### config.mk
export PLATFORM = ihp-sg13g2
export DESIGN_NAME = inst_fetch
export DESIGN_NICKNAME = d
export VERILOG_FILES = /design/src/rtl/inst_fetch.sv
export SDC_FILE = /design/constraint.sdc
export NUM_CORES = 2
export LEC_CHECK = 0
export BUFFER_PORTS_ARGS = -buffer_cell sg13g2_buf_2
export CORE_MARGIN = 22
export CORE_UTILIZATION = 50
export DETAILED_ROUTE_END_ITERATION = 8
export PLACE_DENSITY = 0.79
export SLEW_MARGIN = 25
export SYNTH_ARGS = -nofsm -noshare
export SYNTH_HDL_FRONTEND = slang
export SYNTH_SLANG_ARGS = --single-unit
### constraint.sdc
create_clock -name clk -period 6.4 [get_ports clk]
set_input_delay 0.32 -clock clk [delete_from_list [all_inputs] [get_ports clk]]
set_output_delay 0.32 -clock clk [all_outputs]
set_load 0.05 [all_outputs]
### src/rtl/inst_fetch.sv
// LEGv8 instruction fetch: PC, instruction memory with a load port, and IDLE/RUN/HALT run control.
// Optional IF_BOUND_CHECK_EN faults on a next-pc beyond the memory instead of wrapping.
`ifndef INST_SIZE
`define INST_SIZE 32
`endif
`ifndef WORD
`define WORD 64
`endif

module inst_fetch #(
  parameter int                     IMEM_DEPTH = 64,
  parameter int                     IMEM_AW    = $clog2(IMEM_DEPTH),
  parameter logic [`INST_SIZE-1:0]  HALT_INST  = 32'hD4400000
) (
  input  logic                   clk,
  input  logic                   rst_n,
  input  logic                   start,
  input  logic                   load_en,
  input  logic [IMEM_AW-1:0]     load_addr,
  input  logic [`INST_SIZE-1:0]  load_data,
  input  logic                   stall,
  input  logic                   uncond_branch,
  input  logic                   branch,
  input  logic                   zero,
  input  logic [`WORD-1:0]       ex_data,
  output logic [`WORD-1:0]       pc,
  output logic [`INST_SIZE-1:0]  inst,
  output logic                   running,
  output logic                   halted,
  output logic                   err
);

  typedef enum logic [1:0] {
    IDLE = 2'd0,
    RUN  = 2'd1,
    HALT = 2'd2
  } state_t;

  state_t                  state_reg;
  logic [`WORD-1:0]        pc_reg;
  logic                    running_reg;
  logic                    halted_reg;

  logic [`INST_SIZE-1:0]   imem [IMEM_DEPTH];
  logic [IMEM_AW-1:0]      word_addr;
  logic [`INST_SIZE-1:0]   fetched;
  logic                    taken;
  logic [`WORD-1:0]        target;
  logic [`WORD-1:0]        pc_next;
  logic                    halt_hit;

  // Without the bound check the word address simply wraps modulo the memory size.
  assign word_addr = pc_reg[IMEM_AW+1:2];
  assign fetched   = imem[word_addr];

  always_comb begin
    taken    = uncond_branch | (branch & zero);
    target   = pc_reg + (ex_data << 2);
    pc_next  = taken ? target : pc_reg + `WORD'(4);
    halt_hit = (fetched == HALT_INST);
  end

`ifdef IF_BOUND_CHECK_EN
  localparam logic [`WORD-1:0] PC_LIMIT = `WORD'(IMEM_DEPTH) * `WORD'(4);
  logic err_reg;
  logic bound_fault;
  assign bound_fault = (pc_next >= PC_LIMIT);
  assign err         = err_reg;
`else
  assign err = 1'b0;
`endif

  // Contents are deliberately not reset so a program survives rst_n.
  always_ff @(posedge clk) begin
    if (state_reg == IDLE && load_en) begin
      imem[load_addr] <= load_data;
    end
  end

  always_ff @(posedge clk or negedge rst_n) begin
    if (!rst_n) begin
      state_reg   <= IDLE;
      pc_reg      <= '0;
      running_reg <= 1'b0;
      halted_reg  <= 1'b0;
`ifdef IF_BOUND_CHECK_EN
      err_reg     <= 1'b0;
`endif
    end else begin
      case (state_reg)
        IDLE: begin
          if (start) begin
            state_reg   <= RUN;
            running_reg <= 1'b1;
            pc_reg      <= '0;
          end
        end
        RUN: begin
          // Stall freezes everything, including branch and halt decisions.
          if (!stall) begin
`ifdef IF_BOUND_CHECK_EN
            if (bound_fault) begin
              err_reg     <= 1'b1;
              state_reg   <= HALT;
              running_reg <= 1'b0;
              halted_reg  <= 1'b1;
            end else
`endif
            if (halt_hit) begin
              state_reg   <= HALT;
              running_reg <= 1'b0;
              halted_reg  <= 1'b1;
            end else begin
              pc_reg <= pc_next;
            end
          end
        end
        HALT: begin
          if (start) begin
            state_reg   <= RUN;
            running_reg <= 1'b1;
            halted_reg  <= 1'b0;
            pc_reg      <= '0;
          end
        end
        default: begin
          state_reg   <= IDLE;
          running_reg <= 1'b0;
          halted_reg  <= 1'b0;
          pc_reg      <= '0;
        end
      endcase
    end
  end

  assign pc      = pc_reg;
  assign inst    = (state_reg == RUN) ? fetched : '0;
  assign running = running_reg;
  assign halted  = halted_reg;

endmodule

==> results by group <==
STA
  – Least-Margin Pin Slew: approximately 1400 ps
  – Final Hold Fails: 0
  – RSZ-0062 raised after global routing: no
  – Setup-failing EPs final: 0
  – Max-fanout violation count: 1
  – Period utilization: about 76%
  – Setup Total Neg Slack: 0 ps
  – Slew margin rel.: a little over two fifths
  – Final Max Slew Viols: 0
  – Maximum clock frequency: 205 MHz
  – Crit path time final: approximately 4900 ps
  – Final Skew: 20.0 ps

Power
  – Leak: ~11000 nW
  – Switching power: 7.92 mW
  – PD cells: approximately 180 nW/µm²
  – Max VDD drop: around 4700 µV
  – Internal: 32.0 mW
  – Switching Share: about a fifth
  – Combinational power share: between 20% and 30%
  – Power share of the clock group: between 30% and 40%
  – Reg power frac: a little under half

Cells and area
  – Area added between synthesis and finish: 18.0%
  – Final Net Count: between 10000 and 15000
  – Proportion of layout cells with a drive suffix above 1: approximately 6.2%
  – Non-Filler Instances: between 9000 and 10000
  – Commonest non-fill, non-tap cell in the layout: dfrbpq_1
  – Most frequent cells in the layout: 2113 x dfrbpq_1, 2065 x mux2_1, 2048 x tiehi
  – Largest register FFs: about 2000
  – N_diodes: 0
  – Filler Cell Count: 17004
  – Layout Utilization: between 50% and 60%

Global routing
  – Global Route Usage Sum: 11.7%
  – First-pass GRT wire length: 583000 µm
  – Grt total ovfl: 0
  – Largest net degree at the start of global routing: 17
  – Vias in the first global route: 68707
  – Initial antenna violation count: 4

Critical path
  – FF-to-FF Start: pc[4]$_DFFE_PN0P_
  – Required time worst endpoint: roughly 6700 ps
  – Crit-path max FO: 8
  – Critical Path End Type: register
  – WS Path Type: reg -> reg
  – Worst Path Arrival: around 5200 ps
  – Critical Path Source: pc[4]$_DFFE_PN0P_
  – Reg-to-Reg End: pc[32]$_DFFE_PN0P_
  – Worst R2R Setup Slack: ~1500 ps
  – Cell count of the worst reg-to-reg path: 18
  – Worst setup SP type: register

Route
  – Routed via count: between 60000 and 70000
  – Post-Route WL: 405000 µm
  – First-pass iteration count of the detailed router: 5
  – DR iter-0 viols: around 4000
  – Antenna viol nets, final: 0
  – Routed length per placed instance: roughly 41 µm
  – Remaining DRCs: 0
  – Vias/cell: 6.54

Synth
  – Syn_area_per_cell: roughly 26 µm²
  – Register area share after synthesis: between 50% and 60%
  – Area leader, netlist: dfrbpq_1
  – Synthesis Warnings: 1
  – Synth Cell Area: about 190000 µm²
  – Flops & latches, synth: around 2100
  – Dominant cells by area after synthesis: dfrbpq_1 55%, mux2_1 20%, mux4_1 13%
  – Post-Synthesis Cells: between 7000 and 8000
  – Share of the synthesized area in the top cell type: 55.2%
  – Count of different cell masters after synthesis: 38
  – Top_reg_cell synth: dfrbpq_1

Min path
  – Hold path startpoint: load_data[6]
  – Hold EP: imem[48][6]$_DFFE_PP_
  – Cell depth of the worst hold path: 2
  – Hold Crit Class: in -> reg

Placed design
  – DP HPWL: ~300000 µm
  – Placed Cells: 9585
  – RePlAce Congestion: around 0.54
  – Buffers on Ports: 203

Run status
  – Failing checks: fanout limit
  – Run status: finished, violations left

CTS
  – Clock Latency Late Sink: 470 ps
  – Total CTS buffers: 346
  – TritonCTS clock tree: done
  – CTS max path bufs: 4
  – Clk root buf: buf_16
  – Post-CTS Resized: 0
  – Total clock sinks: roughly 2100
  – # H-tree levels: 6
  – Clock-pin slew on the worst setup and hold paths: approximately 20 ps

Die
  – Num rows: around 160
  – # IOs: between 200 and 250
  – Die Width: 656 µm
  – Die ar.: roughly 430000 µm²
  – Starting Density: 50.3%
  – Die H: 656 µm
  – Tap cells: 0
  – Core region area: approximately 370000 µm²

Run
  – Maxcap violations: 0
-- stage by stage --
step | hold WS [ps] | area, µm² | power (mW) | setup WS [ps]
6_report | 125 | 221000 | 39.9 | 1510
5_1_grt | 18.3 | 221000 | 40.7 | 971
4_1_cts | 3.35 | 221000 | 39.8 | 1240
3_5_place_dp | 307 | 204000 | 27.2 | 1350
3_3_place_gp | 300 | 204000 | 27.1 | 1390
2_1_floorplan | 299 | 202000 | 25.7 | 3510
-- critical path: stages, from the launching register on --
cell      delay (ps)
dfrbpq_1         410
buf_8            210
buf_1            270
buf_1            270
buf_1            330
mux4_1           310
mux4_1           230
mux4_1           230
nor4_1           640
nand4_1          260
buf_1            240
o21ai_1          220
or2_1            220
buf_1            230
buf_1            210
buf_1            230
o21ai_1          120
nand2_1           70
o21ai_1           50
-- worst max path at each step --
stage / to / slack [ps] / cells after the start
final: pc[32]$_DFFE_PN0P_ / 1510 / 18
after global routing: pc[32]$_DFFE_PN0P_ / 970 / 18
after CTS: pc[32]$_DFFE_PN0P_ / 1240 / 18
after detailed placement: pc[32]$_DFFE_PN0P_ / 1350 / 18
after global placement: pc[2]$_DFFE_PN0P_ / 1390 / 18
after floorplan: pc[61]$_DFFE_PN0P_ / 3510 / 23
-- synth_stat cells (77+ instances only) --
cell type  number
dfrbpq_1     2113
buf_1         762
nand2_1       214
nor2_1        143
mux4_1        661
and2_1         85
mux2_1       2065
a21oi_1       127
nand3_1        87
o21ai_1       290
inv_1          77
nor2b_1        83
buf_2         149
-- layout make-up --
class	instances	area, µm²	area share, %
Multi-Input combinational cell	4158	76000	34.3
Sequential cell	2113	104000	46.8
Clock inverter	1	5.44	0.00246
Timing Repair Buffer	1212	9520	4.30
Tie cell	2051	14900	6.73
Inverter	77	419	0.189
Clock buffer	374	17000	7.66
-- power by group through the flow --
| stage | sequential [mW] | clock (mW) | combinational [mW] |
|---|---|---|---|
| after floorplan | 19.3 | 0 | 6.46 |
| after global placement | 19.2 | 0 | 7.95 |
| after detailed placement | 19.2 | 0 | 8.01 |
| after CTS | 19.1 | 12.7 | 8.05 |
| after global routing | 19.1 | 13.1 | 8.46 |
| final | 19.1 | 12.7 | 8.12 |
-- layer usage --
layer	GRT usage [%]	part of all wire, %	routed length [µm]	vias to the layer above
Metal5	0.0256	0.15	588	-
Metal1	-	-	-	32266
Metal4	0.363	2.8	11300	57
Metal3	19.3	45	183000	1485
Metal2	27.9	52	210000	31453
-- cells by family (layout without fill, tap and decap cells) --
| logic type | count (synthesis) | count (layout) | synth area share [%] |
|---|---|---|---|
| mux | 2726 | 2726 | 33.4 |
| other cells | 2 | 2051 | 0.00774 |
| simple gates | 821 | 821 | 3.78 |
| xor+xnor | 60 | 60 | 0.464 |
| compound gates | 551 | 551 | 2.89 |
| buf+inv | 1022 | 1664 | 4.24 |
| flops | 2113 | 2113 | 55.2 |
-- timing repair --
item,in CTS,in global routing
endpoints found under the setup margin,0,0
hold buffers,26,0
setup buffers,0,0
hold endpoints to repair,77,0
(Power assumes the default switching activity.)
